<file path="src/rtl/axi7seg_pkg.sv">
// Shared definitions for the 7-segment AXI4-Lite master and slave.
// Register map, response codes and master sequencing enums.
package axi7seg_pkg;

    localparam int ADDR_SEG = 0;
    localparam int ADDR_DP  = 4;
    localparam logic [1:0] RESP_OKAY = 2'b00;

    typedef enum logic [2:0] {
        IDLE,
        WADDR,
        WRESP,
        RADDR,
        RDATA,
        DONE
    } mst_state_t;

    typedef enum logic [1:0] {
        STEP_SEG_WR,
        STEP_DP_WR,
        STEP_SEG_RD,
        STEP_DP_RD
    } step_t;

endpackage

</file>
<file path="src/rtl/axi_7seg_master.sv">
// AXI4-Lite initiator writing a full display image (SEG then DP)
// into axi_7seg_cntr, with optional read-back verification.
module axi_7seg_master
    import axi7seg_pkg::*;
#(
    parameter int NDISP      = 8,
    parameter int ADDR_WIDTH = 3,
    parameter int DATA_WIDTH = 32,
    parameter bit VERIFY     = 1'b1
) (
    input  logic                      clk,
    input  logic                      nrst,
    input  logic                      upd_valid,
    output logic                      upd_ready,
    input  logic [NDISP*4-1:0]        upd_digits,
    input  logic [NDISP-1:0]          upd_dp,
    output logic                      done,
    output logic                      err,
    output logic [1:0]                err_step,
    output logic [ADDR_WIDTH-1:0]     awaddr,
    output logic [2:0]                awprot,
    output logic                      awvalid,
    input  logic                      awready,
    output logic [DATA_WIDTH-1:0]     wdata,
    output logic [DATA_WIDTH/8-1:0]   wstrb,
    output logic                      wvalid,
    input  logic                      wready,
    input  logic [1:0]                bresp,
    input  logic                      bvalid,
    output logic                      bready,
    output logic [ADDR_WIDTH-1:0]     araddr,
    output logic [2:0]                arprot,
    output logic                      arvalid,
    input  logic                      arready,
    input  logic [DATA_WIDTH-1:0]     rdata,
    input  logic [1:0]                rresp,
    input  logic                      rvalid,
    output logic                      rready
);

    localparam logic [ADDR_WIDTH-1:0] A_SEG = ADDR_WIDTH'(ADDR_SEG);
    localparam logic [ADDR_WIDTH-1:0] A_DP  = ADDR_WIDTH'(ADDR_DP);

    mst_state_t              r_state;
    step_t                   r_step;
    logic                    r_upd_ready;
    logic                    r_done;
    logic                    r_err;
    logic [1:0]              r_err_step;
    logic [ADDR_WIDTH-1:0]   r_awaddr;
    logic [ADDR_WIDTH-1:0]   r_araddr;
    logic [DATA_WIDTH-1:0]   r_wdata;
    logic                    r_awvalid;
    logic                    r_wvalid;
    logic                    r_bready;
    logic                    r_arvalid;
    logic                    r_rready;
    logic                    r_aw_done;
    logic                    r_w_done;
    logic [DATA_WIDTH-1:0]   r_seg_word;
    logic [DATA_WIDTH-1:0]   r_dp_word;

    logic                    w_aw_ok;
    logic                    w_w_ok;
    logic [DATA_WIDTH-1:0]   w_rexp;
    logic                    w_rbad;

    // Either half of the write may already be done from an earlier cycle.
    assign w_aw_ok = r_aw_done | (r_awvalid & awready);
    assign w_w_ok  = r_w_done  | (r_wvalid  & wready);
    assign w_rexp  = (r_step == STEP_SEG_RD) ? r_seg_word : r_dp_word;
    assign w_rbad  = (rresp != RESP_OKAY) || (rdata != w_rexp);

    always_ff @(posedge clk or negedge nrst) begin
        if (!nrst) begin
            r_state     <= IDLE;
            r_step      <= STEP_SEG_WR;
            r_upd_ready <= 1'b1;
            r_done      <= 1'b0;
            r_err       <= 1'b0;
            r_err_step  <= 2'd0;
            r_awaddr    <= '0;
            r_araddr    <= '0;
            r_wdata     <= '0;
            r_awvalid   <= 1'b0;
            r_wvalid    <= 1'b0;
            r_bready    <= 1'b0;
            r_arvalid   <= 1'b0;
            r_rready    <= 1'b0;
            r_aw_done   <= 1'b0;
            r_w_done    <= 1'b0;
            r_seg_word  <= '0;
            r_dp_word   <= '0;
        end else begin
            r_done <= 1'b0;
            unique case (r_state)
                IDLE: begin
                    if (upd_valid && r_upd_ready) begin
                        r_seg_word  <= DATA_WIDTH'(upd_digits);
                        r_dp_word   <= DATA_WIDTH'(upd_dp);
                        r_err       <= 1'b0;
                        r_err_step  <= 2'd0;
                        r_step      <= STEP_SEG_WR;
                        r_upd_ready <= 1'b0;
                        r_awaddr    <= A_SEG;
                        r_wdata     <= DATA_WIDTH'(upd_digits);
                        r_awvalid   <= 1'b1;
                        r_wvalid    <= 1'b1;
                        r_state     <= WADDR;
                    end
                end
                WADDR: begin
                    if (r_awvalid && awready) r_awvalid <= 1'b0;
                    if (r_wvalid && wready)   r_wvalid  <= 1'b0;
                    if (w_aw_ok && w_w_ok) begin
                        r_aw_done <= 1'b0;
                        r_w_done  <= 1'b0;
                        r_bready  <= 1'b1;
                        r_state   <= WRESP;
                    end else begin
                        r_aw_done <= w_aw_ok;
                        r_w_done  <= w_w_ok;
                    end
                end
                WRESP: begin
                    if (bvalid) begin
                        r_bready <= 1'b0;
                        if (bresp != RESP_OKAY) begin
                            r_err      <= 1'b1;
                            r_err_step <= r_step;
                            r_done     <= 1'b1;
                            r_state    <= DONE;
                        end else if (r_step == STEP_SEG_WR) begin
                            r_step    <= STEP_DP_WR;
                            r_awaddr  <= A_DP;
                            r_wdata   <= r_dp_word;
                            r_awvalid <= 1'b1;
                            r_wvalid  <= 1'b1;
                            r_state   <= WADDR;
                        end else if (VERIFY) begin
                            r_step    <= STEP_SEG_RD;
                            r_araddr  <= A_SEG;
                            r_arvalid <= 1'b1;
                            r_state   <= RADDR;
                        end else begin
                            r_done  <= 1'b1;
                            r_state <= DONE;
                        end
                    end
                end
                RADDR: begin
                    if (arready) begin
                        r_arvalid <= 1'b0;
                        r_rready  <= 1'b1;
                        r_state   <= RDATA;
                    end
                end
                RDATA: begin
                    if (rvalid) begin
                        r_rready <= 1'b0;
                        if (w_rbad) begin
                            r_err      <= 1'b1;
                            r_err_step <= r_step;
                            r_done     <= 1'b1;
                            r_state    <= DONE;
                        end else if (r_step == STEP_SEG_RD) begin
                            r_step    <= STEP_DP_RD;
                            r_araddr  <= A_DP;
                            r_arvalid <= 1'b1;
                            r_state   <= RADDR;
                        end else begin
                            r_done  <= 1'b1;
                            r_state <= DONE;
                        end
                    end
                end
                DONE: begin
                    r_upd_ready <= 1'b1;
                    r_state     <= IDLE;
                end
                default: r_state <= IDLE;
            endcase
        end
    end

    // Keep ready low while reset is held, high at once on release.
    assign upd_ready = r_upd_ready & nrst;
    assign done      = r_done;
    assign err       = r_err;
    assign err_step  = r_err_step;
    assign awaddr    = r_awaddr;
    assign awprot    = 3'b000;
    assign awvalid   = r_awvalid;
    assign wdata     = r_wdata;
    assign wstrb     = '1;
    assign wvalid    = r_wvalid;
    assign bready    = r_bready;
    assign araddr    = r_araddr;
    assign arprot    = 3'b000;
    assign arvalid   = r_arvalid;
    assign rready    = r_rready;

endmodule

</file>
<file path="config.mk">
export PLATFORM = asap7
export DESIGN_NAME = axi_7seg_master
export DESIGN_NICKNAME = d
export VERILOG_FILES = /design/src/rtl/axi7seg_pkg.sv /design/src/rtl/axi_7seg_master.sv
export SDC_FILE = /design/constraint.sdc
export NUM_CORES = 1
export LEC_CHECK = 0
export BUFFER_PORTS_ARGS = -buffer_cell BUFx2_ASAP7_75t_R
export CAP_MARGIN = 20
export CORE_ASPECT_RATIO = 2
export CORE_UTILIZATION = 50
export CORNER = TC
export DETAILED_ROUTE_END_ITERATION = 16
export PLACE_DENSITY = 0.79
export RECOVER_POWER = 25
export SETUP_SLACK_MARGIN = 30.0
export SLEW_MARGIN = 20
export SYNTH_ARGS = -nofsm -noshare
export SYNTH_HDL_FRONTEND = slang
export SYNTH_SLANG_ARGS = --single-unit
export TNS_END_PERCENT = 100
</file>
<file path="constraint.sdc">
# times in ps, capacitances in fF
create_clock -name clk -period 400 [get_ports clk]
set_clock_uncertainty 15 [all_clocks]
set_input_delay 20 -clock clk [delete_from_list [all_inputs] [get_ports clk]]
set_output_delay 20 -clock clk [all_outputs]
set_load 2 [all_outputs]
</file>
---- Yosys cells after proc, flatten, opt, wreduce, memory -nomap -nowiden ----
Cells that the tools add are included.
cells by class
  equal/unequal tests ..................... 21
  multiplexer cells ....................... 78
  bitwise logic cells ..................... 5
  reductions and logical operators ........ 29
operator list
  cell                                           count
  2-to-1 mux 32 bit                              5
  one-hot mux 32 bit (2 select lines)            1
  2-to-1 mux 3 bit                               18
  inequality test 32 bit                         1
  2-to-1 mux 1 bit                               29
  inequality test 2 bit, second input constant   14
  2-to-1 mux 2 bit                               12
  AND reduction 6 bit                            3
  one-hot mux 3 bit (5 select lines)             1
  AND reduction 7 bit                            2
  nonzero test 2 bit                             7
  one-hot mux 1 bit (3 select lines)             4
  one-hot mux 2 bit (3 select lines)             2
  one-hot mux 3 bit (2 select lines)             2
  AND reduction 5 bit                            2
  nonzero test 3 bit                             3
  one-hot mux 1 bit (2 select lines)             4
  AND reduction 8 bit                            1
  == test 3 x 2 -> 1 bit, second input constant  2
  == test 3 bit, second input constant           2
  AND reduction 3 bit                            2
  logical AND 1 bit                              4
  AND reduction 2 bit                            2
  bitwise AND 1 bit                              3
  6 further kinds                                7
word-level totals
  register bits ........................... 95
  input port bits ......................... 84
  output and inout bits ................... 58
  logic and storage cells ................. 151

---- Depth between registers and ports, before layout ----
Gate-level depths: netlist of the first run.
  depth after elaboration ................. 7
  depth in mapped cells ................... 11
  depth with buffers taken out ............ 9

---- Worst setup path after synthesis of the first run ----
No wires, ideal clock.
  kind .................................... flip-flop to flip-flop
  start point ............................. register r_step[1]
  end point ............................... register r_arvalid, in the netlist arvalid
  setup time .............................. 18.8 ps
  data arrival time ....................... 369.0 ps
  data required time ...................... 366.2 ps
  setup slack ............................. -2.8 ps
  stages on the path, launching flop included .. 11
  buffers on the path ..................... 2
  clock period less this slack ............ 402.8 ps
  cells stage by stage .................... DFFASRHQNx1 BUFx6f OR3x1 XOR2x2 AND4x1 AND5x1 AND4x1 AO21x1 BUFx6f AND3x1 OA21x2
between the ends
  longest elaborated chain between the ends .. 6
  elaborated cells between the ends (all ways) .. 9
  those cells by class .................... eq/ne (5); mux (1); reduce/logical (3)
RTL lines
  what                               line                                           text
  start: declaration                 axi_7seg_master.sv:45                          step_t r_step;
  start signal: assignment           axi_7seg_master.sv:77                          r_step <= STEP_SEG_WR;
  start signal: assignment           axi_7seg_master.sv:103                         r_step <= STEP_SEG_WR;
  start signal: assignment           axi_7seg_master.sv:134                         r_step <= STEP_DP_WR;
  == test 2 bit                      axi_7seg_master.sv:71, axi_7seg_master.sv:166
  2-to-1 mux 32 bit                  axi_7seg_master.sv:71                          assign w_rexp = (r_step == STEP_SEG_RD) ? r_seg_word : r_dp_word;
  inequality test 32 bit             axi_7seg_master.sv:72                          assign w_rbad = (rresp != RESP_OKAY) || (rdata != w_rexp);
  logical OR 1 bit                   axi_7seg_master.sv:72
  inequality test 2 bit (no line)    -
  AND reduction 8 bit (no line) (*)  -
  end signal: assignment             axi_7seg_master.sv:88                          r_arvalid <= 1'b0;
  end signal: assignment             axi_7seg_master.sv:143                         r_arvalid <= 1'b1;
  end signal: assignment             axi_7seg_master.sv:153                         r_arvalid <= 1'b0;
  end: declaration                   axi_7seg_master.sv:56                          logic r_arvalid;
Mark *: on every way between the ends. The rest lies on a longest branch, timed or not.
A chain may end at the register's enable or synchronous reset.

---- Final worst setup path of the first run ----
  start point ............................. register r_step[1]
  end point ............................... register r_araddr[2], in the netlist araddr[2]
between the ends
  longest elaborated chain between the ends .. 6
  elaborated cells between the ends (all ways) .. 9
  those cells by class .................... eq/ne (5); mux (1); reduce/logical (3)
RTL lines
  what                               line                                           text
  == test 2 bit                      axi_7seg_master.sv:71, axi_7seg_master.sv:166
  2-to-1 mux 32 bit                  axi_7seg_master.sv:71
  inequality test 32 bit             axi_7seg_master.sv:72
  logical OR 1 bit                   axi_7seg_master.sv:72
  inequality test 2 bit (no line)    -
  AND reduction 7 bit (no line) (*)  -
  end signal: assignment             axi_7seg_master.sv:83                          r_araddr <= '0;
  end signal: assignment             axi_7seg_master.sv:142                         r_araddr <= A_SEG;
  end signal: assignment             axi_7seg_master.sv:168                         r_araddr <= A_DP;
  end: declaration                   axi_7seg_master.sv:51                          logic [ADDR_WIDTH-1:0] r_araddr;
Marks and branches as above.

==> flow_metrics.py, run 1 <==
metrics = {
    "synthesis": {
        "synthTopCellsByCount": "DFFASRHQNx1_ASAP7_75t_R (91), INVx1_ASAP7_75t_R (78), AO21x1_ASAP7_75t_R (57)",
        "postSynthRegisterBits": 91,
        "synthFlopType": "DFFASRHQNx1_ASAP7_75t_R",
        "synth_largest_area_cell": "DFFASRHQNx1_ASAP7_75t_R",
        "syn-instance-count": 530,
        "yosysUniqueCellTypes": 37,
        "synth_warnings": 1,
        "synth_seq_area_share_pct": 46.5,
        "top_cells_by_area_synth": "DFFASRHQNx1_ASAP7_75t_R (46%), AO21x1_ASAP7_75t_R (6.7%), NOR2x1_ASAP7_75t_R (5.2%), INVx1_ASAP7_75t_R (4.6%), AO22x1_ASAP7_75t_R (4.2%)",
        "avgSynthCellArea_um2": 0.140,
        "synthDominantCellAreaShare_pct": 46.5,
        "synthMostInstantiatedCell": "DFFASRHQNx1_ASAP7_75t_R",
        "async_flop_share_pct": 100,
        "post_synth_instance_area_um2": 74.3,
    },
    "clocking": {
        "clock_latency_ps": 68,
        "cts_buffers": 9,
        "clockBufferDepth": 2,
        "clock_tree.root_cell": "BUFx4_ASAP7_75t_R",
        "clkSinkCount": 91,
        "path_clk_slew_ps": 27,
        "tritoncts": "built",
        "cts.htree.levels": 3,
    },
    "worst_setup_path": {
        "worstSetupStartpointType": "flop",
        "worstReg2RegEnd": "araddr[2]$_DFFE_PN0P_",
        "worst-r2r-cell-count": 10,
        "setup.worst_path.class": "flop to flop",
        "endpoint": "araddr[2]$_DFFE_PN0P_",
        "setup.worst_path.start": "r_step[1]$_DFFE_PN0P_",
        "crit-reg2reg-launch": "r_step[1]$_DFFE_PN0P_",
        "worstPathArrival_ps": 435,
        "rrSetupSlack_ps": -3,
        "crit_required_ps": 432,
        "cp-end-kind": "flop",
        "crit_fanout": 6,
    },
    "final_layout": {
        "multi_input_area_um2": 32.8,
        "final_layout_size_suffix_gt1_share_pct": 42.9,
        "seq_area_um2": 34.5,
        "fillers": 751,
        "final_nets": 996,
        "antennaDiodeCount": 0,
        "area_delta_synth_final_pct": 40.7,
    },
    "timing": {
        "slew_headroom_pct": 14.9,
        "minimum_clock_period_after_layout_ps": 403,
        "hold_viol_final": 0,
        "fin_crit_sh_pct": 101,
        "slew_violations": 0,
        "hold_slack_ps": 3.06,
        "finalSetupViolCount": 3,
        "rsz0062_at_grt": "true",
        "achievable_clock_frequency_ghz": 2.48,
        "worst_pin_slew_ps": 272,
        "layout_setup_ws_ps": -3.28,
    },
    "global_route": {
        "first_pass_grt_wire_length_um": 3010,
        "grt_start_max_net_pins": 107,
        "globalRouteOverflowTotal": 0,
        "globalRouteTotalUtil_pct": 11.6,
        "grt_pass1_vias": 6389,
    },
    "floorplanning": {
        "placement_rows": 63,
        "die_area_um2": 204,
        "fp.dieH_um": 19.2,
        "floorplan.io_pins": 142,
        "area_of_the_core_um2": 146,
        "initial_core_util_pct": 50.8,
        "dieWidth_um": 10.6,
    },
    "route": {
        "first_pass_iters": 6,
        "routedWlPerCell_um": 1.85,
        "avgViaCountPerCell": 6.31,
        "dr_total_vias": 6583,
        "postRouteWirelength_um": 1930,
        "detailroute.wirelength.m3_um": 1050,
        "route.layer.m2.wl_um": 547,
        "drt_iter0_drc": 109,
        "drtAntennaViolNets": 0,
        "detailroute.wirelength.m4_um": 199,
        "number_of_remaining_drc_errors": 0,
    },
    "placement": {
        "buffer_ports.inserted": 127,
        "pre_cts_slack_ps": -14.5,
        "gpl.final_weighted_congestion": 0.630,
        "hpwlAfterDp_um": 1370,
    },
    "power": {
        "sequentialPowerShare_pct": 35.7,
        "power_mw": 1.52,
        "power_per_cell_area_mw_per_mm2": 14500,
        "power.switching_mw": 0.580,
        "power.static_leakage_nw": 73.2,
        "pwr-share-clk_pct": 10.6,
        "swShare_pct": 38.3,
        "vdd.ir_drop.worst_v": 0.00505,
        "combPwrFrac_pct": 53.7,
        "cellInternalPower_mw": 0.935,
    },
    "worst_hold_path": {
        "hp-class": "primary input to flop",
    },
    "run": {
        "drv.max_cap_violation_count": 0,
    },
    "run_status": {
        "failed_checks": "negative setup slack",
        "status": "complete, but fails checks",
    },
}
-- worst max-delay path, cell delays in order (launching register included) --
cell	delay (ps)
DFFASRHQNx1_ASAP7_75t_R	82
BUFx6f_ASAP7_75t_R	31
OR3x1_ASAP7_75t_R	29
XOR2x2_ASAP7_75t_R	33
AND4x1_ASAP7_75t_R	31
AND5x1_ASAP7_75t_R	46
AND4x1_ASAP7_75t_R	35
AO21x2_ASAP7_75t_R	31
BUFx3_ASAP7_75t_R	23
NAND2x2_ASAP7_75t_R	11
OAI22x1_ASAP7_75t_R	13
-- cell families (layout without fill, tap and decap cells) --
logic type | after synthesis | in the layout | synth area share [%]
other | 2 | 105 | 0.118
xor gates and xnor gates | 13 | 13 | 2.83
AOI/OAI and AO/OA | 153 | 153 | 22.9
and+or+nand+nor | 149 | 149 | 18.2
buffers and inverters | 122 | 406 | 9.54
DFF | 91 | 91 | 46.5
-- power by group through the flow --
| stage | Combinational, mW | Clock [mW] | Sequential, mW |
|---|---|---|---|
| after global routing | 0.847 | 0.168 | 0.548 |
| after floorplan | 0.586 | 0 | 0.522 |
| after CTS | 0.796 | 0.160 | 0.540 |
| after detailed placement | 0.711 | 0 | 0.548 |
| final | 0.814 | 0.161 | 0.541 |
| after global placement | 0.699 | 0 | 0.545 |
-- sequential cells by signal (all words and copies together), names as in the netlist, 2 cells and up --
signal and flops:
r_seg_word 32, wdata 32, r_dp_word 8, r_state 3
err_step 2, r_step 2
-- worst min path at each step --
stage / from / to / slack [ps] / cells past startpoint
after detailed placement: nrst / wdata[0]$_DFFE_PN0P_ / 25 / 1
after CTS: bresp[0] / r_step[1]$_DFFE_PN0P_ / 0.2 / 5
after floorplan: nrst / r_upd_ready$_DFFE_PN1P_ / -22 / 0
final: bvalid / done$_DFF_PN0_ / 3 / 5
after global routing: bresp[0] / r_step[1]$_DFFE_PN0P_ / 0.1 / 5
after global placement: nrst / wdata[0]$_DFFE_PN0P_ / 26 / 1
-- routing by layer --
layer,part of all wire [%],GRT usage [%],vias to the layer above
M1,-,-,2441
M2,28,21.0,3543
M3,54,25.8,475
M4,10,3.99,122
M5,7.3,5.89,2
M6,0,0,0
M7,0,0,-
-- layout by cell type (no fill, tap or decap), types with 10 or more instances in the layout --
cell type	netlist	final
AOI21x1_ASAP7_75t_R	11	11
OR3x1_ASAP7_75t_R	26	26
BUFx2_ASAP7_75t_R	35	286
AND3x1_ASAP7_75t_R	21	21
DFFASRHQNx1_ASAP7_75t_R	91	91
OA211x2_ASAP7_75t_R	15	15
AO22x1_ASAP7_75t_R	24	24
TIELOx1_ASAP7_75t_R	1	10
BUFx3_ASAP7_75t_R	1	16
AND4x1_ASAP7_75t_R	15	15
XOR2x2_ASAP7_75t_R	10	10
INVx1_ASAP7_75t_R	78	78
NAND2x1_ASAP7_75t_R	23	22
AO21x1_ASAP7_75t_R	57	55
TIEHIx1_ASAP7_75t_R	1	95
NOR2x1_ASAP7_75t_R	44	44
OA21x2_ASAP7_75t_R	17	17
-- layout make-up --
| type | instances | area share [%] |
|---|---|---|
| well taps | 126 | 3.52 |
| inverters | 80 | 3.42 |
| flip-flops and latches | 91 | 33.0 |
| clock inverters | 3 | 0.223 |
| repair buffers | 310 | 22.6 |
| multi-input cells | 315 | 31.4 |
| clock buffers | 13 | 1.41 |
| tie cells | 105 | 4.39 |
-- timing repair --
item / CTS / global route
hold endpoints to repair: 122 / 0
cloned: 1 / 0
endpoints found under the setup margin: 9 / 15
hold buffers: 156 / 0
pin swaps: 10 / 7
setup buffers: 6 / 1
resized for setup: 6 / 5
-- per-stage QoR --
step | cells | util [%] | setup TNS [ps] | instance area (um2)
global route | 1043 | 71.6 | -39.1 | 105
CTS | 1042 | 71.4 | -7.14 | 104
global placement | 863 | 61.9 | -14.2 | 90.4
detailed placement | 863 | 61.9 | -40.5 | 90.4
finish | 1043 | 71.6 | -5.30 | 105
floorplan | 633 | - | 0 | 78.9
No activity file was read; power rests on OpenSTA's default activity.
==> inputs of run 2 (changes only) <==
- PLACE_DENSITY: 0.79 -> default
- PLACE_DENSITY_LB_ADDON: default -> 0.15
- RECOVER_POWER: 25 -> default
==> flow_metrics.py, run 2 (synthesized netlist as in run 1, its figures left out) <==
metrics = {
    "power": {
        "power.switching_mw": 0.578,
        "pwr-share-clk_pct": 10.8,
        "power.static_leakage_nw": 73.6,
        "vdd.ir_drop.worst_v": 0.00557,
        "swShare_pct": 38.1,
        "power_mw": 1.52,
        "sequentialPowerShare_pct": 35.6,
        "cellInternalPower_mw": 0.938,
        "combPwrFrac_pct": 53.7,
        "power_per_cell_area_mw_per_mm2": 14500,
    },
    "final_layout": {
        "final_nets": 1004,
        "mostFrequentLayoutCells": "BUFx2_ASAP7_75t_R (293), TIEHIx1_ASAP7_75t_R (95), DFFASRHQNx1_ASAP7_75t_R (91)",
        "area_delta_synth_final_pct": 41.2,
        "antennaDiodeCount": 0,
        "leading_cell_type_in_the_layout_fill_and_taps_excluded": "BUFx2_ASAP7_75t_R",
        "final_layout_size_suffix_gt1_share_pct": 43.2,
        "final-instance-count-excl-fill": 1051,
        "finish.utilization_pct": 71.8,
    },
    "clocking": {
        "tritoncts": "built",
        "clockBufferDepth": 2,
        "clock_latency_ps": 66,
        "cts_buffers": 9,
        "clkSinkCount": 91,
        "path_clk_slew_ps": 27,
        "clock_tree.root_cell": "BUFx4_ASAP7_75t_R",
        "cts.htree.levels": 3,
    },
    "route": {
        "number_of_remaining_drc_errors": 0,
        "dr_total_vias": 6457,
        "drtAntennaViolNets": 0,
        "first_pass_iters": 4,
        "routedWlPerCell_um": 1.79,
        "avgViaCountPerCell": 6.14,
        "drt_iter0_drc": 142,
        "postRouteWirelength_um": 1880,
    },
    "placement": {
        "hpwlAfterDp_um": 1350,
        "gpl.final_weighted_congestion": 0.596,
        "dp_cells": 867,
        "buffer_ports.inserted": 127,
    },
    "floorplanning": {
        "area_of_the_core_um2": 146,
        "fp.dieH_um": 19.2,
        "initial_core_util_pct": 50.8,
        "dieWidth_um": 10.6,
        "placement_rows": 63,
        "floorplan.io_pins": 142,
        "die_area_um2": 204,
    },
    "worst_setup_path": {
        "crit_slowest_cell": "DFFASRHQNx1_ASAP7_75t_R",
        "cp-end-kind": "flop",
        "crit_fanout": 19,
        "setup.worst_path.class": "flop to flop",
        "slowest_delay_ps": 76,
        "worstSetupStartpointType": "flop",
        "worstPathArrival_ps": 434,
        "crit_path_cells": "BUFx6f -> NAND2x1 -> BUFx3 -> AND3x1 -> OR3x1 -> AND4x1 -> AND4x1 -> AO21x2 -> AND3x1 -> OA21x2",
        "crit_required_ps": 437,
    },
    "timing": {
        "achievable_clock_frequency_ghz": 2.52,
        "rsz0062_at_grt": "true",
        "worst_pin_slew_ps": 169,
        "finalSetupViolCount": 0,
        "slew_violations": 0,
        "hold_viol_final": 0,
        "slew_headroom_pct": 47.3,
        "minimum_clock_period_after_layout_ps": 397,
        "fin_crit_sh_pct": 99.3,
    },
    "global_route": {
        "globalRouteOverflowTotal": 0,
        "globalRouteTotalUtil_pct": 11.5,
        "first_pass_grt_wire_length_um": 3000,
        "grt_pass1_vias": 6514,
        "grt_start_max_net_pins": 62,
    },
    "run": {
        "drv.max_cap_violation_count": 0,
    },
    "run_status": {
        "status": "finished clean",
    },
    "worst_hold_path": {
        "hp-class": "primary input to flop",
    },
}
## run 2: final cells by class
cell class / instances / area (um2)
Clock buffer: 13 / 1.55
Clock inverter: 3 / 0.233
Fill cell: 792 / 41.2
Inverter: 80 / 3.57
Multi-Input combinational cell: 315 / 32.8
Sequential cell: 91 / 34.5
Tap cell: 126 / 3.67
Tie cell: 105 / 4.59
Timing Repair Buffer: 318 / 23.9
## run 2: power by group through the flow
stage / Sequential (mW) / Combinational (mW) / Clock, mW
2_1_floorplan: 0.522 / 0.586 / 0
3_3_place_gp: 0.546 / 0.702 / 0
3_5_place_dp: 0.548 / 0.712 / 0
4_1_cts: 0.539 / 0.804 / 0.164
5_1_grt: 0.546 / 0.850 / 0.170
6_report: 0.539 / 0.813 / 0.163
## run 2: stage by stage
stage / hold slack, ps / TNS, ps / cell area [um2] / worst slack, ps
6_report: 1.65 / 0 / 105 / 2.81
5_1_grt: 1.18 / -7.14 / 105 / -6.98
4_1_cts: 0.499 / 0 / 105 / 4.56
3_5_place_dp: 27.0 / -29.3 / 90.7 / -11.1
3_3_place_gp: 26.1 / -17.6 / 90.7 / -8.20
2_1_floorplan: -21.7 / 0 / 78.9 / 3.25
## run 2: path summary, 6_finish.rpt
path / from / end / slack [ps] / depth (start not counted)
worst max-delay path: r_step[0]$_DFFE_PN0P_ / arvalid$_DFFE_PN0P_ / 3 / 10
worst min-delay path: arready / arvalid$_DFFE_PN0P_ / 2 / 5
worst max register to register: r_step[0]$_DFFE_PN0P_ / arvalid$_DFFE_PN0P_ / 3 / 10
worst min register to register: wdata[5]$_DFFE_PN0P_ / wdata[5]$_DFFE_PN0P_ / 41 / 1
max in group asynchronous: nrst / r_step[0]$_DFFE_PN0P_ / 290 / 5
min in group asynchronous: nrst / r_seg_word[12]$_DFFE_PN0P_ / 8 / 5
## run 2: timing repair
item / CTS / global route
gates resized for setup: 1 / 3
setup endpoints to repair: 9 / 8
hold buffers: 166 / 0
hold endpoints to repair: 122 / 0
setup buffers: 2 / 0
## run 2: per-layer routing
| metal | part of all wire, % | track usage, % | wire (um) | up-vias |
|---|---|---|---|---|
| M2 | 30 | 21.0 | 556 | 3475 |
| M1 | - | - | - | 2456 |
| M6 | 0 | 0 | 0 | 0 |
| M5 | 6.5 | 5.57 | 123 | 0 |
| M4 | 8.9 | 3.19 | 168 | 106 |
| M3 | 55 | 26.0 | 1030 | 420 |
| M7 | 0 | 0 | 0 | - |
## run 2: critical path, delay by kind of cell (launching register included)
| family | cells | cell delay (ps) |
|---|---|---|
| AND/OR/NAND/NOR | 6 | 173 |
| flip-flops | 1 | 76 |
| AO/OA/AOI/OAI | 2 | 55 |
| buffers and inverters | 2 | 62 |
==> inputs of run 3 (changes only) <==
- ABC_AREA: default -> 1
==> flow_metrics.py, run 3 <==
metrics = {
    "clocking": {
        "cts.htree.levels": 3,
        "path_clk_slew_ps": 27,
        "cts_buffers": 9,
        "clock_tree.root_cell": "BUFx4_ASAP7_75t_R",
        "clockBufferDepth": 2,
        "tritoncts": "built",
        "clkSinkCount": 91,
        "clock_latency_ps": 67,
    },
    "placement": {
        "gpl.final_weighted_congestion": 0.569,
        "pre_cts_slack_ps": 7.26,
        "dp_cells": 942,
        "hpwlAfterDp_um": 1340,
        "buffer_ports.inserted": 127,
        "detailed_place.area_um2": 95.9,
    },
    "route": {
        "detailroute.wirelength.m4_um": 143,
        "drtAntennaViolNets": 0,
        "drt_iter0_drc": 110,
        "dr_total_vias": 6268,
        "avgViaCountPerCell": 5.75,
        "detailroute.wirelength.m3_um": 989,
        "routedWlPerCell_um": 1.67,
        "postRouteWirelength_um": 1820,
        "number_of_remaining_drc_errors": 0,
        "first_pass_iters": 4,
        "route.layer.m2.wl_um": 557,
    },
    "floorplanning": {
        "dieWidth_um": 10.9,
        "die_area_um2": 218,
        "initial_core_util_pct": 51.2,
        "floorplan.io_pins": 142,
        "fp.dieH_um": 19.9,
        "area_of_the_core_um2": 156,
        "placement_rows": 65,
    },
    "power": {
        "power_mw": 1.67,
        "power_per_cell_area_mw_per_mm2": 15500,
        "vdd.ir_drop.worst_v": 0.00520,
        "sequentialPowerShare_pct": 31.4,
        "power.static_leakage_nw": 74.8,
        "combPwrFrac_pct": 59.6,
        "swShare_pct": 42.0,
        "pwr-share-clk_pct": 9.0,
        "cellInternalPower_mw": 0.970,
        "power.switching_mw": 0.702,
    },
    "timing": {
        "slew_violations": 0,
        "hold_slack_ps": 3.92,
        "fin_crit_sh_pct": 95.5,
        "finalSetupViolCount": 0,
        "fin_setup_tns_ps": 0,
        "hold_viol_final": 0,
        "slew_headroom_pct": 25.9,
        "worst_pin_slew_ps": 237,
        "rsz0062_at_grt": "true",
        "layout_setup_ws_ps": 18.0,
        "achievable_clock_frequency_ghz": 2.62,
        "minimum_clock_period_after_layout_ps": 382,
    },
    "worst_setup_path": {
        "cp-end-kind": "flop",
        "crit_path_cells": "BUFx3 -> BUFx6f -> NOR2x2 -> BUFx6f -> NAND2x1 -> XOR2x2 -> NAND2x1 -> NOR2x1 -> NAND2x1 -> NOR2x2 -> INVx2 -> OAI21x1 -> NAND3x1 -> OAI21x1 -> NAND2x2",
        "delay_heaviest_family_cp": "simple AND/OR/NAND/NOR gates",
        "setup.worst_path.class": "flop to flop",
        "worstPathArrival_ps": 415,
        "crit_required_ps": 433,
        "worst-path-buf-inv": 4,
        "crit_slowest_cell": "DFFASRHQNx1_ASAP7_75t_R",
        "crit_path_frequent_cell": "NAND2x1_ASAP7_75t_R",
        "slowest_delay_ps": 65,
        "worstSetupStartpointType": "flop",
        "crit_fanout": 8,
    },
    "synthesis": {
        "synth_warnings": 1,
        "top_cells_by_area_synth": "DFFASRHQNx1_ASAP7_75t_R (43%), AO21x1_ASAP7_75t_R (8.1%), NOR2x1_ASAP7_75t_R (6.8%), NAND2x1_ASAP7_75t_R (6.6%), INVx1_ASAP7_75t_R (6.1%)",
        "synthMostInstantiatedCell": "INVx1_ASAP7_75t_R",
        "synth_largest_area_cell": "DFFASRHQNx1_ASAP7_75t_R",
        "synthDominantCellAreaShare_pct": 43.1,
        "postSynthRegisterBits": 91,
        "post_synth_instance_area_um2": 80.1,
        "avgSynthCellArea_um2": 0.133,
        "syn-instance-count": 603,
        "async_flop_share_pct": 100,
        "synthTopCellsByCount": "INVx1_ASAP7_75t_R (112), DFFASRHQNx1_ASAP7_75t_R (91), AO21x1_ASAP7_75t_R (74)",
        "synthFlopType": "DFFASRHQNx1_ASAP7_75t_R",
        "yosysUniqueCellTypes": 38,
        "synth_seq_area_share_pct": 43.1,
    },
    "global_route": {
        "grt_pass1_vias": 6378,
        "globalRouteOverflowTotal": 0,
        "grt_start_max_net_pins": 92,
        "first_pass_grt_wire_length_um": 2890,
        "globalRouteTotalUtil_pct": 10.4,
    },
    "final_layout": {
        "final-instance-count-excl-fill": 1090,
        "mostFrequentLayoutCells": "BUFx2_ASAP7_75t_R (246), INVx1_ASAP7_75t_R (108), TIEHIx1_ASAP7_75t_R (95)",
        "finish.utilization_pct": 69.1,
        "leading_cell_type_in_the_layout_fill_and_taps_excluded": "BUFx2_ASAP7_75t_R",
        "antennaDiodeCount": 0,
        "final_layout_size_suffix_gt1_share_pct": 39.9,
        "area_delta_synth_final_pct": 35.0,
        "final_area_um2": 108,
        "final_nets": 1040,
    },
    "run": {
        "drv.max_cap_violation_count": 0,
    },
    "worst_hold_path": {
        "hp-class": "primary input to asynchronous set/reset pin",
    },
    "run_status": {
        "status": "finished clean",
    },
}
## run 3: tightest hold or removal path, cell delays in order
cell	delay (ps)
BUFx2_ASAP7_75t_R	13
BUFx2_ASAP7_75t_R	16
BUFx3_ASAP7_75t_R	17
BUFx2_ASAP7_75t_R	18
BUFx6f_ASAP7_75t_R	41
## run 3: kinds of logic (layout without fill, tap and decap cells)
logic type / after synthesis / count (layout) / synth area share [%]
xor gates and xnor gates: 32 / 32 / 6.52
buffers and inverters: 151 / 405 / 10.5
other: 2 / 105 / 0.109
and+or+nand+nor: 193 / 193 / 23.0
AOI/OAI and AO/OA: 134 / 134 / 16.8
DFF: 91 / 91 / 43.1
## run 3: path summary, 6_finish.rpt
kind / startpoint / cells past startpoint / end / slack [ps]
setup / recovery: r_step[1]$_DFFE_PN0P_ / 15 / araddr[2]$_DFFE_PN0P_ / 18
hold / removal: nrst / 5 / wdata[4]$_DFFE_PN0P_ / 4
setup reg to reg: r_step[1]$_DFFE_PN0P_ / 15 / araddr[2]$_DFFE_PN0P_ / 18
hold reg to reg: err_step[0]$_DFFE_PN0P_ / 1 / err_step[0]$_DFFE_PN0P_ / 40
max in group asynchronous: nrst / 5 / araddr[2]$_DFFE_PN0P_ / 281
min in group clk: upd_dp[0] / 5 / r_dp_word[0]$_DFFE_PN0P_ / 5
## run 3: metal layers
layer	track usage (%)	up-vias	share of wire, %
M7	0	-	0
M6	0	0	0
M5	5.21	0	6.9
M4	2.92	111	7.9
M3	23.3	361	54
M2	19.1	3355	31
M1	-	2441	-
## run 3: area by class of cell
type	count	area [um2]
tie cells	105	4.59
well taps	130	3.79
fillers	873	48.3
repair buffers	274	21.2
multi-input cells	359	37.3
flip-flops and latches	91	34.5
inverters	116	5.26
clock buffers	11	1.20
clock inverters	4	0.306
## run 3: timing repair
| item | CTS | global route |
|---|---|---|
| cloned | 0 | 1 |
| endpoints found under the setup margin | 19 | 13 |
| hold buffers | 118 | 1 |
| pin swaps | 4 | 4 |
| hold endpoints to repair | 170 | 12 |
| gates resized for setup | 4 | 13 |
| setup buffers | 10 | 3 |
## run 3: power by group through the flow
stage	Combinational, mW	Clock, mW	Sequential (mW)
after detailed placement	0.878	0	0.538
final	0.997	0.150	0.525
after global placement	0.866	0	0.535
after floorplan	0.734	0	0.524
after global routing	1.04	0.158	0.532
after CTS	0.969	0.151	0.523
